**src/rtl/temac_miim_master_if.sv**
```systemverilog
`default_nettype none
// ---------------------------------------------------------------------------
// temac_miim_master_if : host-side MIIM request/response bundle (rev 1.0)
// HOSTPRESUP exists only when TEMAC_MIIM_PRESUP_EN is defined.
// ---------------------------------------------------------------------------
interface temac_miim_master_if #(
   parameter int NUM_CH = 2
);
   localparam int CH_W = (NUM_CH > 1) ? $clog2(NUM_CH) : 1;

   logic            HOSTREQ;
   logic            HOSTMIIMSEL;
   logic [1:0]      HOSTOPCODE;
   logic [9:0]      HOSTADDR;
   logic [CH_W-1:0] HOSTCHSEL;
   logic [15:0]     HOSTWRDATA;
   logic            HOSTMIIMRDY;
   logic [15:0]     HOSTRDDATA;
   logic            HOSTMIIMERR;
`ifdef TEMAC_MIIM_PRESUP_EN
   logic            HOSTPRESUP;
`endif

   modport master (
      output HOSTREQ, HOSTMIIMSEL, HOSTOPCODE, HOSTADDR, HOSTCHSEL, HOSTWRDATA,
`ifdef TEMAC_MIIM_PRESUP_EN
      output HOSTPRESUP,
`endif
      input  HOSTMIIMRDY, HOSTRDDATA, HOSTMIIMERR
   );

   modport slave (
      input  HOSTREQ, HOSTMIIMSEL, HOSTOPCODE, HOSTADDR, HOSTCHSEL, HOSTWRDATA,
`ifdef TEMAC_MIIM_PRESUP_EN
      input  HOSTPRESUP,
`endif
      output HOSTMIIMRDY, HOSTRDDATA, HOSTMIIMERR
   );
endinterface
`default_nettype wire

```
**src/rtl/temac_miim_master.sv**
```systemverilog
`default_nettype none
// ---------------------------------------------------------------------------
// temac_miim_master : clause-22 MDIO master over NUM_CH PHY ports (rev 1.0)
// Optional preamble suppression via TEMAC_MIIM_PRESUP_EN.
// ---------------------------------------------------------------------------
module temac_miim_master #(
   parameter int NUM_CH       = 2,
   parameter int CLK_DIV      = 10,
   parameter int PREAMBLE_LEN = 32
) (
   input  wire logic              HOSTCLK,
   input  wire logic              RESET,
   temac_miim_master_if.slave     host,
   output logic [NUM_CH-1:0]      PHYMDC,
   output logic [NUM_CH-1:0]      PHYMDOUT,
   output logic [NUM_CH-1:0]      PHYMDTRI,
   input  wire logic [NUM_CH-1:0] PHYMDIN
);
   localparam int              CH_W     = (NUM_CH > 1) ? $clog2(NUM_CH) : 1;
   localparam int              DIV_W    = $clog2(CLK_DIV);
   localparam logic [DIV_W-1:0] DIV_LAST = DIV_W'(CLK_DIV - 1);
   localparam logic [5:0]      PRE_LAST = 6'(PREAMBLE_LEN - 1);
   localparam logic [CH_W:0]   CH_LIMIT = (CH_W + 1)'(NUM_CH);

   typedef enum logic [1:0] {
      S_IDLE  = 2'd0,
      S_PRE   = 2'd1,
      S_FRAME = 2'd2
   } state_t;

   state_t            state_q, state_d;
   logic [DIV_W-1:0]  div_q, div_d;
   logic [5:0]        bit_q, bit_d;
   logic              mdc_q, mdc_d;
   logic              mdo_q, mdo_d;
   logic              tri_q, tri_d;
   logic [CH_W-1:0]   ch_q, ch_d;
   logic              rd_op_q, rd_op_d;
   logic [31:0]       frame_q, frame_d;
   logic [15:0]       rsh_q, rsh_d;
   logic              ta_err_q, ta_err_d;
   logic              rdy_q, rdy_d;
   logic [15:0]       rddata_q, rddata_d;
   logic              err_q, err_d;
   logic [NUM_CH-1:0] phy_mdc_q, phy_mdc_d;
   logic [NUM_CH-1:0] phy_mdo_q, phy_mdo_d;
   logic [NUM_CH-1:0] phy_tri_q, phy_tri_d;

   logic              w_presup;
   logic              w_valid_op;
   logic              w_req;
   logic              w_ch_ok;
   logic              w_mdin;
   logic              w_is_rd;
   logic [31:0]       w_frame;

`ifdef TEMAC_MIIM_PRESUP_EN
   assign w_presup = host.HOSTPRESUP;
`else
   assign w_presup = 1'b0;
`endif

   assign w_valid_op = (host.HOSTOPCODE == 2'b01) || (host.HOSTOPCODE == 2'b10);
   assign w_req      = host.HOSTREQ & host.HOSTMIIMSEL & rdy_q & w_valid_op;
   assign w_ch_ok    = ({1'b0, host.HOSTCHSEL} < CH_LIMIT);
   assign w_mdin     = PHYMDIN[ch_q];
   assign w_is_rd    = host.HOSTOPCODE[1];
   // Reads park TA/DATA at 1; those bits go out while MDIO is released.
   assign w_frame    = {2'b01, host.HOSTOPCODE, host.HOSTADDR,
                        w_is_rd ? 2'b11 : 2'b10,
                        w_is_rd ? 16'hFFFF : host.HOSTWRDATA};

   always_comb begin
      state_d   = state_q;
      div_d     = div_q;
      bit_d     = bit_q;
      mdc_d     = mdc_q;
      mdo_d     = mdo_q;
      tri_d     = tri_q;
      ch_d      = ch_q;
      rd_op_d   = rd_op_q;
      frame_d   = frame_q;
      rsh_d     = rsh_q;
      ta_err_d  = ta_err_q;
      rdy_d     = rdy_q;
      rddata_d  = rddata_q;
      err_d     = err_q;
      phy_mdc_d = '0;
      phy_mdo_d = '1;
      phy_tri_d = '1;

      case (state_q)
         S_IDLE: begin
            if (w_req) begin
               if (w_ch_ok) begin
                  ch_d     = host.HOSTCHSEL;
                  rd_op_d  = w_is_rd;
                  frame_d  = w_frame;
                  rsh_d    = '0;
                  ta_err_d = 1'b0;
                  div_d    = '0;
                  bit_d    = '0;
                  mdc_d    = 1'b0;
                  tri_d    = 1'b0;
                  rdy_d    = 1'b0;
                  err_d    = 1'b0;
                  if (w_presup) begin
                     state_d = S_FRAME;
                     mdo_d   = w_frame[31];
                  end else begin
                     state_d = S_PRE;
                     mdo_d   = 1'b1;
                  end
               end else begin
                  err_d = 1'b1;
               end
            end
         end
         default: begin
            if (div_q != DIV_LAST) begin
               div_d = div_q + 1'b1;
            end else begin
               div_d = '0;
               if (!mdc_q) begin
                  // Rising MDC edge: PHY data is sampled here.
                  mdc_d = 1'b1;
                  if ((state_q == S_FRAME) && rd_op_q) begin
                     if (bit_q == 6'd15) ta_err_d = w_mdin;
                     if (bit_q >= 6'd16) rsh_d = {rsh_q[14:0], w_mdin};
                  end
               end else begin
                  mdc_d = 1'b0;
                  if (state_q == S_PRE) begin
                     if (bit_q == PRE_LAST) begin
                        state_d = S_FRAME;
                        bit_d   = '0;
                        mdo_d   = frame_q[31];
                     end else begin
                        bit_d = bit_q + 1'b1;
                     end
                  end else if (bit_q == 6'd31) begin
                     state_d = S_IDLE;
                     bit_d   = '0;
                     rdy_d   = 1'b1;
                     mdo_d   = 1'b1;
                     tri_d   = 1'b1;
                     if (rd_op_q) begin
                        rddata_d = rsh_q;
                        err_d    = ta_err_q;
                     end
                  end else begin
                     bit_d   = bit_q + 1'b1;
                     frame_d = {frame_q[30:0], 1'b1};
                     mdo_d   = frame_q[30];
                     // Bit 14 is TA[0]: reads hand MDIO to the PHY from here.
                     if (rd_op_q && (bit_q == 6'd13)) tri_d = 1'b1;
                  end
               end
            end
         end
      endcase

      for (int i = 0; i < NUM_CH; i++) begin
         if ((state_d != S_IDLE) && (ch_d == CH_W'(i))) begin
            phy_mdc_d[i] = mdc_d;
            phy_mdo_d[i] = mdo_d;
            phy_tri_d[i] = tri_d;
         end
      end
   end

   always_ff @(posedge HOSTCLK or posedge RESET) begin
      if (RESET) begin
         state_q   <= S_IDLE;
         div_q     <= '0;
         bit_q     <= '0;
         mdc_q     <= 1'b0;
         mdo_q     <= 1'b1;
         tri_q     <= 1'b1;
         ch_q      <= '0;
         rd_op_q   <= 1'b0;
         frame_q   <= '0;
         rsh_q     <= '0;
         ta_err_q  <= 1'b0;
         rdy_q     <= 1'b1;
         rddata_q  <= '0;
         err_q     <= 1'b0;
         phy_mdc_q <= '0;
         phy_mdo_q <= '1;
         phy_tri_q <= '1;
      end else begin
         state_q   <= state_d;
         div_q     <= div_d;
         bit_q     <= bit_d;
         mdc_q     <= mdc_d;
         mdo_q     <= mdo_d;
         tri_q     <= tri_d;
         ch_q      <= ch_d;
         rd_op_q   <= rd_op_d;
         frame_q   <= frame_d;
         rsh_q     <= rsh_d;
         ta_err_q  <= ta_err_d;
         rdy_q     <= rdy_d;
         rddata_q  <= rddata_d;
         err_q     <= err_d;
         phy_mdc_q <= phy_mdc_d;
         phy_mdo_q <= phy_mdo_d;
         phy_tri_q <= phy_tri_d;
      end
   end

   assign host.HOSTMIIMRDY = rdy_q;
   assign host.HOSTRDDATA  = rddata_q;
   assign host.HOSTMIIMERR = err_q;
   assign PHYMDC           = phy_mdc_q;
   assign PHYMDOUT         = phy_mdo_q;
   assign PHYMDTRI         = phy_tri_q;
endmodule
`default_nettype wire

```
**src/flat_wrapper.sv**
```systemverilog
// flat-port wrapper written by rule: the top's interface ports become plain ports
module temac_miim_master_flat 
#(
   parameter int NUM_CH       = 2,
   parameter int CLK_DIV      = 10,
   parameter int PREAMBLE_LEN = 32
)
  (HOSTCLK, RESET, PHYMDC, PHYMDOUT, PHYMDTRI, PHYMDIN, host_HOSTREQ, host_HOSTMIIMSEL, host_HOSTOPCODE, host_HOSTADDR, host_HOSTCHSEL, host_HOSTWRDATA, host_HOSTMIIMRDY, host_HOSTRDDATA, host_HOSTMIIMERR);
  temac_miim_master_if #(.NUM_CH(NUM_CH)) host_i ();
  input  wire logic HOSTCLK;
  input  wire logic RESET;
  output logic [NUM_CH-1:0] PHYMDC;
  output logic [NUM_CH-1:0] PHYMDOUT;
  output logic [NUM_CH-1:0] PHYMDTRI;
  input  wire logic [NUM_CH-1:0] PHYMDIN;
  input wire logic [$bits(host_i.HOSTREQ)-1:0] host_HOSTREQ;
  input wire logic [$bits(host_i.HOSTMIIMSEL)-1:0] host_HOSTMIIMSEL;
  input wire logic [$bits(host_i.HOSTOPCODE)-1:0] host_HOSTOPCODE;
  input wire logic [$bits(host_i.HOSTADDR)-1:0] host_HOSTADDR;
  input wire logic [$bits(host_i.HOSTCHSEL)-1:0] host_HOSTCHSEL;
  input wire logic [$bits(host_i.HOSTWRDATA)-1:0] host_HOSTWRDATA;
  output wire logic [$bits(host_i.HOSTMIIMRDY)-1:0] host_HOSTMIIMRDY;
  output wire logic [$bits(host_i.HOSTRDDATA)-1:0] host_HOSTRDDATA;
  output wire logic [$bits(host_i.HOSTMIIMERR)-1:0] host_HOSTMIIMERR;
  assign host_i.HOSTREQ = host_HOSTREQ;
  assign host_i.HOSTMIIMSEL = host_HOSTMIIMSEL;
  assign host_i.HOSTOPCODE = host_HOSTOPCODE;
  assign host_i.HOSTADDR = host_HOSTADDR;
  assign host_i.HOSTCHSEL = host_HOSTCHSEL;
  assign host_i.HOSTWRDATA = host_HOSTWRDATA;
  assign host_HOSTMIIMRDY = host_i.HOSTMIIMRDY;
  assign host_HOSTRDDATA = host_i.HOSTRDDATA;
  assign host_HOSTMIIMERR = host_i.HOSTMIIMERR;
  temac_miim_master #(.NUM_CH(NUM_CH), .CLK_DIV(CLK_DIV), .PREAMBLE_LEN(PREAMBLE_LEN)) u_core (.HOSTCLK(HOSTCLK), .RESET(RESET), .host(host_i), .PHYMDC(PHYMDC), .PHYMDOUT(PHYMDOUT), .PHYMDTRI(PHYMDTRI), .PHYMDIN(PHYMDIN));
endmodule
```
**config.mk**
```make
export PLATFORM = asap7
export DESIGN_NAME = temac_miim_master_flat
export DESIGN_NICKNAME = d
export VERILOG_FILES = /design/src/rtl/temac_miim_master_if.sv /design/src/rtl/temac_miim_master.sv /design/src/flat_wrapper.sv
export SDC_FILE = /design/constraint.sdc
export NUM_CORES = 1
export LEC_CHECK = 0
export BUFFER_PORTS_ARGS = -buffer_cell BUFx2_ASAP7_75t_R
export CAP_MARGIN = 20
export CORE_ASPECT_RATIO = 2
export CORE_MARGIN = 3
export CORE_UTILIZATION = 51
export CORNER = WC
export CTS_BUF_LIST = BUFx8_ASAP7_75t_R BUFx16f_ASAP7_75t_R
export DETAILED_ROUTE_END_ITERATION = 8
export PLACE_DENSITY_LB_ADDON = 0.05
export SLEW_MARGIN = 20
export SYNTH_ARGS = -nofsm -noshare
export SYNTH_HDL_FRONTEND = slang
export SYNTH_SLANG_ARGS = --single-unit
```
**constraint.sdc**
```tcl
# times in ps, capacitances in fF
create_clock -name HOSTCLK -period 770 [get_ports HOSTCLK]
set_input_delay 154 -clock HOSTCLK [delete_from_list [all_inputs] [get_ports HOSTCLK]]
set_output_delay 154 -clock HOSTCLK [all_outputs]
set_load 5 [all_outputs]
```
### Word level (Yosys, flattened, before mapping)

Index checks and enable logic that the tools add are counted.

* flip-flop bits (word level): 90
* input bits: 35
* output and inout bits: 24
* word-level logic and storage cells: 136

* $add $sub $neg: 2
* order comparisons: 2
* equality and inequality tests: 13
* muxes and demuxes: 74
* bitwise operators: 7
* reductions and logical operators: 21

Operators with widths (count)
* 2-to-1 mux 32 bit: 6
* 2-to-1 mux 16 bit: 7
* 2-to-1 mux 1 bit: 46
* 2-to-1 mux 6 bit: 5
* AND reduction 5 bit: 4
* 2-to-1 mux 2 bit: 7
* nonzero test 2 bit: 7
* == test 6 x 4 -> 1 bit, second input constant: 2
* 2-to-1 mux 4 bit: 3
* AND reduction 6 bit: 2
* inequality test 2 bit, second input constant: 4
* adder 6 x 1 -> 6 bit, second input constant: 1
* == test 6 x 5 -> 1 bit, second input constant: 1
* greater-or-equal comparator 6 x 5 -> 1 bit, second input constant: 1
* adder 4 x 1 -> 4 bit, second input constant: 1
* == test 2 x 1 -> 1 bit, second input constant: 2
* == test 2 bit, second input constant: 2
* logical AND 1 bit: 4
* inequality test 4 bit, second input constant: 1
* NOT 1 bit: 4
* bitwise AND 1 bit: 3
* AND reduction 3 bit: 1
* logical NOT 2 bit: 1
* < comparator 1 x 2 -> 1 bit, second input constant: 1
* other kinds (3): 3

### Logic depth before layout (Yosys ltp)

Gate-level depths: netlist of run 1.

* depth in word-level cells: 9
* depth in mapped cells: 8
* gate-level depth less buffers: 5

### Worst setup path after synthesis of run 1

No wires, ideal clock.

* path type: input to register
* start point: input port host_HOSTOPCODE[1]
* end point: register u_core.frame_q[30]
* setup time: 37.4 ps
* data arrival time: 441.4 ps
* data required time: 732.6 ps
* path slack: 291.2 ps
* stages on the path: 7
* buffers on the path: 3
* cell sequence: BUFx3 -> XNOR2x1 -> OR4x1 -> BUFx3 -> OA21x2 -> BUFx3 -> AOI21x1

* word-level cells in the longest chain between the ends: 5
* elaborated cells between the ends (all ways): 6
* classes of those cells: eq/ne: 3; bitwise: 1; reduce/logical: 2

Ends and longest elaborated chain
* start, declared: RTL line flat_wrapper.sv:18 `input wire logic [$bits(host_i.HOSTOPCODE)-1:0] host_HOSTOPCODE;`
* == test 2 x 1 -> 1 bit / == test 2 bit (equally long branches): RTL line temac_miim_master.sv:63 `assign w_valid_op = (host.HOSTOPCODE == 2'b01) || (host.HOSTOPCODE == 2'b10);`
* logical OR 1 bit *: RTL line temac_miim_master.sv:63
* bitwise AND 1 bit *: RTL line temac_miim_master.sv:64 `assign w_req = host.HOSTREQ & host.HOSTMIIMSEL & rdy_q & w_valid_op;`
* inequality test 2 x 1 -> 1 bit (no source line) *
* AND reduction 5 bit (no source line) *
* end signal, assigned: RTL line temac_miim_master.sv:200 `frame_q <= frame_d;`
* end, declared: RTL line temac_miim_master.sv:39 `logic [31:0] frame_q, frame_d;`

Every way passes the cells marked *; elsewhere a longest branch is shown, timed or not.
A chain may end at the register's enable or synchronous reset.

### Final worst setup path of run 1

* start point: register u_core.state_q[1]
* end point: register u_core.rsh_q[0]

* word-level cells in the longest chain between the ends: 4
* elaborated cells between the ends (all ways): 10
* classes of those cells: eq/ne: 4; mux: 1; reduce/logical: 5

Ends and longest elaborated chain
* start, declared: RTL line temac_miim_master.sv:31 `state_t state_q, state_d;`
* start signal, assigned: RTL line temac_miim_master.sv:192 `state_q <= state_d;`
* == test 2 bit: RTL line temac_miim_master.sv:127 `if ((state_q == S_FRAME) && rd_op_q) begin`
* logical AND 1 bit: RTL line temac_miim_master.sv:127
* nonzero test 2 bit (no source line)
* AND reduction 5 bit (no source line)
* end signal, assigned: RTL line temac_miim_master.sv:201 `rsh_q <= rsh_d;`
* end, declared: RTL line temac_miim_master.sv:40 `logic [15:0] rsh_q, rsh_d;`

Several ways; a longest one is shown, not always the timed one.

==> results of run 1 <==
[cell usage in the layout (no fill, tap or decap), types with 2 or more instances in the layout]
master       instances
AND2x2              10
AND3x1               7
AO21x1              35
AOI21x1             16
BUFx2               61
BUFx6f               3
BUFx8               10
DFFASRHQNx1         90
INVx1               54
INVx3                2
INVx4                2
INVx5                2
NAND2x1             40
NAND2x2              2
NOR2x1               6
OA211x2             27
OA21x2              27
OAI21x1              8
OAI22x1             16
OR2x2                6
OR3x1               29
OR4x1                5
OR5x1                4
TIEHIx1             90
[power groups by stage]
stage	Combinational [mW]	Clock (mW)	Sequential, mW
4_1_cts	0.105	0.0768	0.160
5_1_grt	0.111	0.0798	0.162
6_report	0.104	0.0754	0.160
3_3_place_gp	0.103	0	0.162
2_1_floorplan	0.0934	0	0.159
3_5_place_dp	0.105	0	0.162
[per-layer routing]
layer  track usage [%]  wire length (um)  vias up
M7                   0                 0        -
M3               10.38               666      194
M5               2.148                59        0
M1                   -                 -     1610
M4               2.379               123       48
M2               9.041               412     2426
M6                   0                 0        0
[critical path, stage by stage (launching register included)]
cell and delay (ps):
DFFASRHQNx1 139, OR2x2 66, OR3x1 53, OR3x1 47, BUFx2 82, NAND2x2 103, AO21x1 46
[state kept, by name (all words and copies together) (netlist names)]
| register | count |
|---|---|
| u_core.frame_q | 32 |
| u_core.host.HOSTRDDATA | 16 |
| u_core.rsh_q | 16 |
| u_core.bit_q | 6 |
| u_core.div_q | 4 |
| u_core.PHYMDC | 2 |
| u_core.PHYMDOUT | 2 |
| u_core.PHYMDTRI | 2 |
| u_core.state_q | 2 |
| u_core.ch_q | 1 |
| u_core.host.HOSTMIIMERR | 1 |
| u_core.host.HOSTMIIMRDY | 1 |
| u_core.mdc_q | 1 |
| u_core.mdo_q | 1 |
| u_core.rd_op_q | 1 |
| u_core.ta_err_q | 1 |
| u_core.tri_q | 1 |
[final cells by class]
type                    instances  area share (%)
tie cells                      90           5.130
clock inverters                 6          0.6460
well taps                     116           4.408
clock buffers                  10           2.280
flip-flops and latches         90           44.46
repair buffers                 65           6.517
multi-input cells             248           33.37
inverters                      55           3.192
[how the worst min path moves through the flow]
stage                  startpoint                  to  slack (ps)  cells after the start
2_1_floorplan  u_core.frame_q[31]  u_core.frame_q[31]          78                      1
3_3_place_gp   u_core.frame_q[31]  u_core.frame_q[31]          81                      1
3_5_place_dp   u_core.frame_q[31]  u_core.frame_q[31]          81                      1
4_1_cts        u_core.frame_q[31]  u_core.frame_q[31]          81                      1
5_1_grt           u_core.rsh_q[0]     u_core.rsh_q[1]          84                      1
6_report       u_core.frame_q[31]  u_core.frame_q[31]          80                      1
[kinds of logic after synthesis]
group | count (synthesis) | share of synthesized area, %
AO/OA/AOI/OAI | 131 | 22.29
AND/OR/NAND/NOR | 115 | 16.57
other | 1 | 0.06728
flip-flops | 90 | 52.48
buffers and inverters | 85 | 8.074
XOR/XNOR | 2 | 0.5158
[stage by stage]
stage | std cells | worst slack, ps
after global placement | 661 | 92.03
after global routing | 680 | 185.2
final | 680 | 198.9
after floorplan | 513 | 50.45
after detailed placement | 664 | 144.4
after CTS | 680 | 201.3
==> out/qor.txt, run 1 <==
# DRC: 0
TritonCTS Buffers: 9
Max-Cap Viols: 0
switching pwr: 0.1211 mW
Yosys reg bits: 90
Reg power frac: 47.1%
drt total wl: 1.261 mm
most numerous cell in the Yosys netlist: DFFASRHQNx1
Crit Path Max Fanout: 17
asr flop ratio synth: 100.0%
largest net degree at the start of global routing: 56
Max Slew Vio Count: 0
fillers: 686
Multi-input gate area: 25.60 um2
Total Neg Setup Slack: 0 ps
critical path class: reg -> reg
FF-to-FF path depth: 6
status: finished, final reports clean
final critical-path required period: 571.1 ps
WP data required: 817 ps
CP Capture Type: flop
Clock transition at path regs: 26 ps
iteration count of the initial detailed-routing pass: 4
Core Area: 124.3 um2
total gr overflow: 0
Yosys top cell by area: DFFASRHQNx1
switch share: 35.60%
Worst-Skew Late Latency: 78 ps
Post-DRT Antenna Nets: 0
post-route cell area: 76.73 um2
Avg Vias per Cell: 6.291
cells after synthesis: 424
sequential area share after synthesis: 52.48%
top cells by area, synth: DFFASRHQNx1, NAND2x1, OA211x2
worst vdd ir: 0.001186 V
DP HPWL: 960.2 um
layout cell share with drive strength beyond 1: 28.19%
Pwr Total: 0.3401 mW
RD Place Congestion: 0.5289
slew margin rel.: 32.12%
initial core utilization: 52.30%
Clock Power Share: 22.2%
Tightest Hold Check Type: reg -> reg
TritonCTS clock tree: done
pwr/cell area: 4432 nW/um2
cell area after synthesis: 65.01 um2
leakage: 753.4 nW
Syn-to-layout area delta: 18.03%
Worst setup SP type: flop
Worst-Margin Slew: 217.2 ps
nets: 594
setup bufs post-CTS: 0
ANT cells: 0
crit path from: u_core.state_q[1]
unrepaired setup endpoints after global routing: no
post-cts sizing count: 0
Critical Path AT: 618 ps
Post-synth top cells: DFFASRHQNx1, INVx1, NAND2x1
Die Width: 13.98 um
Reg area: 34.12 um2
CP endpoint: u_core.rsh_q[0]
final core utilization: 61.73%
count of cell types in the netlist: 31
input/output buffers: 58
clk sinks: 90
number of vias in the routed layout: 4278
global-route wire length before repair: 1.965 mm
average wire per standard cell: 1.854 um
Chip Height: 21.97 um
Mean Syn Cell Area: 0.1533 um2
Die ar.: 307.2 um2
R2R Setup Slk: 199 ps
Yosys warning count: 1
maximum clock rate: 1751 MHz
Int Power: 0.2183 mW
skew final: 5.321 ps
reg-to-reg startpoint: u_core.state_q[1]
hold_ws: 80.47 ps
overall routing resource usage: 4.921%
row count: 58
Yosys top cell area share: 52.48%
Max clock buf depth: 2
Final setup violation count: 0
io pins: 59
# hold bufs at CTS: 0
Gate power share: 30.7%
top_reg_cell synth: DFFASRHQNx1
vias in the first global route: 3980
initial drt markers: 173
H-tree levels: 3
Root Buffer: BUFx8
Final Cycle Share: 74.17%
Hold Fails Final Rpt: 0
RR Endpoint: u_core.rsh_q[0]
placed cell area: 74.49 um2
Power figures use the tool's default switching activity.
==> run 2: changes to the inputs <==
--- a/config.mk
+++ b/config.mk
@@ -5,6 +5,7 @@
 export SDC_FILE = /design/constraint.sdc
 export NUM_CORES = 1
 export LEC_CHECK = 0
+export ABC_AREA = 1
 export BUFFER_PORTS_ARGS = -buffer_cell BUFx2_ASAP7_75t_R
 export CAP_MARGIN = 20
 export CORE_ASPECT_RATIO = 2
==> constraint.sdc (replaced) <==
# times in ps, capacitances in fF
create_clock -name HOSTCLK -period 540 [get_ports HOSTCLK]
set_input_delay 108 -clock HOSTCLK [delete_from_list [all_inputs] [get_ports HOSTCLK]]
set_output_delay 108 -clock HOSTCLK [all_outputs]
set_load 5 [all_outputs]
==> out/qor.txt, run 2 <==
R2R Setup Slk: 57 ps
largest net degree at the start of global routing: 65
Final setup violation count: 0
Avg Vias per Cell: 6.023
total gr overflow: 0
DP HPWL: 1.077 mm
input/output buffers: 58
Max Slew Vio Count: 0
setup bufs post-CTS: 0
global-route wire length before repair: 2.225 mm
layout cell share with drive strength beyond 1: 19.97%
count of cell types in the netlist: 29
RR Endpoint: u_core.frame_q[30]
Hold Fails Final Rpt: 0
drt total wl: 1.375 mm
Root Buffer: BUFx8
top cells by area, synth: DFFASRHQNx1, NOR2x1, AOI21x1
fillers: 751
Post-synth top cells: DFFASRHQNx1, INVx1, NOR2x1
Crit Path Max Fanout: 19
Worst-Margin Slew: 245.4 ps
clk sinks: 90
initial core utilization: 52.70%
TritonCTS Buffers: 9
Yosys top cell area share: 48.37%
crit path from: u_core.div_q[3]
hold_sp: host_HOSTCHSEL
cell area after synthesis: 70.54 um2
WHS Path Cells: 3
cells after synthesis: 469
slew margin rel.: 23.30%
Chip Height: 22.63 um
# hold bufs at CTS: 0
hold_ws: 69.17 ps
post-cts sizing count: 0
number of flip-flops in the largest register: 32
Mean Syn Cell Area: 0.1504 um2
Worst-Skew Late Latency: 79 ps
number of vias in the routed layout: 4463
Die ar.: 323.9 um2
WP data required: 585 ps
asr flop ratio synth: 100.0%
nets: 651
vias in the first global route: 4402
routed length on M4: 102 um
Max clock buf depth: 2
worst vdd ir: 0.001361 V
Total Neg Setup Slack: 0 ps
top routing layer in use: M5
pwr/cell area: 2703 nW/um2
maximum clock rate: 2069 MHz
CP Capture Type: flop
io pins: 59
Yosys reg bits: 90
Tightest Hold Check Type: in -> reg
skew final: 5.720 ps
FF-to-FF path depth: 8
Clock transition at path regs: 29 ps
ANT cells: 0
Worst setup SP type: flop
RD Place Congestion: 0.5333
sequential area share after synthesis: 48.37%
H-tree levels: 3
iteration count of the initial detailed-routing pass: 4
hold endpoint: u_core.ch_q
most frequent cells in the layout: DFFASRHQNx1, TIEHIx1, INVx1
Post-DRT Antenna Nets: 0
reg-to-reg startpoint: u_core.div_q[3]
status: finished, final reports clean
# DRC: 0
Yosys warning count: 1
Max-Cap Viols: 0
Die Width: 14.32 um
critical path class: reg -> reg
wire length on M3: 781 um
Core Area: 133.8 um2
Final Cycle Share: 89.49%
Yosys top cell by area: DFFASRHQNx1
top_reg_cell synth: DFFASRHQNx1
routed length on M2: 431 um
average wire per standard cell: 1.856 um
most numerous cell in the Yosys netlist: DFFASRHQNx1
unrepaired setup endpoints after global routing: no
TritonCTS clock tree: done
overall routing resource usage: 5.229%
final critical-path required period: 483.3 ps
Largest Register: u_core.frame_q
leakage: 897.4 nW
Syn-to-layout area delta: 18.95%
initial drt markers: 125
row count: 60
Critical Path AT: 529 ps
run 2: cell types whose count changed after synthesis, moves of 5 or more:
cell | before | now
NAND2x1 | 40 | 24
OR2x2 | 6 | 0
NAND3x1 | 0 | 19
AOI22x1 | 0 | 15
OA21x2 | 27 | 8
NAND2x2 | 2 | 7
BUFx6f | 7 | 1
INVx1 | 55 | 76
AOI21x1 | 16 | 38
OA211x2 | 27 | 0
OR4x1 | 5 | 0
NOR2x1 | 6 | 54
OR3x1 | 29 | 1
OAI21x1 | 8 | 30
run 2: routing by layer:
layer	vias to the layer above	GRT usage, %
M3	141	12.09
M6	0	0
M2	2561	8.984
M4	40	2.286
M1	1721	-
M5	0	1.872
M7	-	0
run 2: worst max-delay path by stage:
stage	endpoint	slack, ps	cells after the start
CTS	u_core.frame_q[12]	55	7
global route	u_core.frame_q[15]	35	7
detailed placement	u_core.frame_q[12]	57	7
floorplan	u_core.rsh_q[1]	90	8
finish	u_core.frame_q[30]	57	8
global placement	u_core.frame_q[13]	61	7
run 2: layout make-up:
class                           instances  area, um2  share of cell area (%)
Clock buffer                            9      1.575                   1.877
Clock inverter                          7     0.8456                   1.008
Inverter                               79      3.558                   4.240
Multi-Input combinational cell        277      30.97                   36.91
Sequential cell                        90      34.12                   40.66
Tap cell                              120      3.499                   4.170
Tie cell                               90      3.937                   4.692
Timing Repair Buffer                   69      5.409                   6.447
run 2: through the flow:
step | std cells | instance area [um2] | util [%] | worst slack (ps) | power, mW
floorplan | 558 | 74.45 | - | 90.41 | 0.1168
global placement | 725 | 81.49 | 60.88 | 61.26 | 0.1215
detailed placement | 725 | 81.49 | 60.88 | 56.71 | 0.1216
CTS | 741 | 83.91 | 62.69 | 55.37 | 0.2285
global route | 741 | 83.91 | 62.69 | 35.29 | 0.2344
finish | 741 | 83.91 | 62.69 | 56.74 | 0.2268
run 2: power breakdown:
part           switching, mW  leakage [nW]  internal [mW]  total, mW
sequential                 0           214          0.105      0.106
clock                 0.0578          40.1         0.0500      0.108
combinational        0.00916           644        0.00341     0.0132
total                 0.0670           897          0.159      0.227
run 2: critical path, stage by stage, from the launching register on:
cell         delay, ps
DFFASRHQNx1        110
INVx1               39
NAND2x2             26
NOR3x2              46
NAND2x1             49
NAND2x2             32
BUFx3               83
AOI21x1             35
AOI21x1             23
run 2: cells by family after synthesis:
logic type	synth area share [%]
other cells	0.06201
xor+xnor	1.137
simple gates	18.48
flops	48.37
buf+inv	7.689
compound gates	24.27
==> run 3: changes to the inputs <==
--- a/config.mk
+++ b/config.mk
@@ -15,6 +15,7 @@
 export CTS_BUF_LIST = BUFx8_ASAP7_75t_R BUFx16f_ASAP7_75t_R
 export DETAILED_ROUTE_END_ITERATION = 8
 export PLACE_DENSITY_LB_ADDON = 0.05
+export RECOVER_POWER = 100
 export SLEW_MARGIN = 20
 export SYNTH_ARGS = -nofsm -noshare
 export SYNTH_HDL_FRONTEND = slang
==> out/qor.txt, run 3 (synthesis results as in run 2) <==
CP cell instances: NOR2x1, NAND3x1, BUFx2, NOR2x1, NAND2x2, BUFx3, NOR2x1, AO21x1
Syn-to-layout area delta: 18.60%
Final Cycle Share: 92.27%
vias in the first global route: 4402
CP Buf/Inv Count: 2
initial drt markers: 122
slew margin rel.: -40.52%
critical path class: reg -> reg
CP Capture Type: flop
Clock transition at path regs: 28 ps
worst vdd ir: 0.001360 V
CP dominant cell by count: NOR2x1
overall routing resource usage: 5.229%
input/output buffers: 58
setup bufs post-CTS: 0
leakage: 888.5 nW
Cells after DPL: 725
Max clock buf depth: 2
drt total wl: 1.376 mm
initial core utilization: 52.70%
nets: 651
iteration count of the initial detailed-routing pass: 4
slowest cell delay on critical path: 112 ps
TritonCTS Buffers: 9
most frequent cells in the layout: DFFASRHQNx1, TIEHIx1, INVx1
Final setup violation count: 0
total gr overflow: 0
Setup WS pre-CTS: 56.71 ps
TritonCTS clock tree: done
status: finished with violations
Worst path top cell family by delay: simple AND/OR/NAND/NOR gates
Critical Path AT: 567 ps
layout cell share with drive strength beyond 1: 19.65%
post-route cell area: 83.66 um2
post-cts sizing count: 0
Largest Register: u_core.frame_q
skew final: 5.669 ps
Worst-Skew Late Latency: 79 ps
Total Neg Setup Slack: 0 ps
pwr/cell area: 2709 nW/um2
global-route wire length before repair: 2.225 mm
Worst-Margin Slew: 449.7 ps
routed length on M4: 106 um
Avg Vias per Cell: 6.035
placed cell area: 81.49 um2
Max-Cap Viols: 0
failing checks: max-slew violations
WP data required: 609 ps
number of vias in the routed layout: 4472
R2R Setup Slk: 42 ps
io pins: 59
# hold bufs at CTS: 0
RD Place Congestion: 0.5333
average wire per standard cell: 1.857 um
routed length on M2: 428 um
largest net degree at the start of global routing: 65
unrepaired setup endpoints after global routing: no
non-filler cells in the finished layout: 741
H-tree levels: 3
wire length on M3: 782 um
Crit Path Max Fanout: 33
top routing layer in use: M5
Slowest cell on crit path: DFFASRHQNx1
Core Area: 133.8 um2
# DRC: 0
Post-DRT Antenna Nets: 0
Max Slew Vio Count: 65
clk sinks: 90
Die Width: 14.32 um
DP HPWL: 1.077 mm
Hold Fails Final Rpt: 0
Chip Height: 22.63 um
Tightest Hold Check Type: in -> reg
number of flip-flops in the largest register: 32
final critical-path required period: 498.3 ps
Die ar.: 323.9 um2
row count: 60
maximum clock rate: 2007 MHz
Worst setup SP type: flop
worst setup margin: 41.72 ps
ANT cells: 0
Root Buffer: BUFx8
[run 3: cell count changes in the layout (fill, tap and decap cells not counted)]
| cell | previous run | this run |
|---|---|---|
| NAND2x2 | 7 | 6 |
| INVx1 | 75 | 76 |
| BUFx2 | 61 | 63 |
| BUFx6f | 4 | 2 |
| INVx4 | 3 | 2 |
| NAND2x1 | 24 | 25 |
[run 3: path summary, 6_finish.rpt]
| check | startpoint | endpoint | cells past startpoint |
|---|---|---|---|
| min in group asynchronous | RESET | u_core.frame_q[12] | 2 |
| max in group asynchronous | RESET | u_core.state_q[0] | 3 |
| max | u_core.bit_q[1] | u_core.host.HOSTRDDATA[15] | 8 |
| min reg2reg | u_core.frame_q[14] | u_core.frame_q[14] | 1 |
| min | host_HOSTCHSEL | u_core.ch_q | 3 |
| max reg2reg | u_core.bit_q[1] | u_core.host.HOSTRDDATA[15] | 8 |
[run 3: layer usage]
metal  up-vias  global-route usage [%]
M7           -                       0
M6           0                       0
M5           0                   1.872
M4          40                   2.286
M3         143                   12.09
M2        2568                   8.984
M1        1721                       -
[run 3: worst register-to-register path: stages, from the launching register on]
cell and delay (ps):
DFFASRHQNx1 112, NOR2x1 57, NAND3x1 45, BUFx2 54, NOR2x1 37, NAND2x2 19, BUFx3 85, NOR2x1 43
AO21x1 38
[run 3: final cells by class]
| class | instances | area (um2) |
|---|---|---|
| clock buffer | 9 | 1.575 |
| clock inverter | 7 | 0.8456 |
| fill | 751 | 50.18 |
| inverter | 79 | 3.514 |
| multi-input combinational | 277 | 30.91 |
| sequential | 90 | 34.12 |
| tap | 120 | 3.499 |
| tie | 90 | 3.937 |
| timing repair buffer | 69 | 5.263 |
[run 3: per-stage QoR]
step                power [mW]  util [%]  hold slack (ps)
CTS                     0.2285     62.69            67.91
global route            0.2343     62.51            66.86
floorplan               0.1168         -            79.02
finish                  0.2267     62.51            69.26
detailed placement      0.1216     60.88            86.72
global placement        0.1215     60.88            86.30
[run 3: power breakdown]
group          total [mW]  internal [mW]  switching (mW)
clock               0.108         0.0500          0.0578
combinational      0.0130        0.00326         0.00911
sequential          0.106          0.106               0
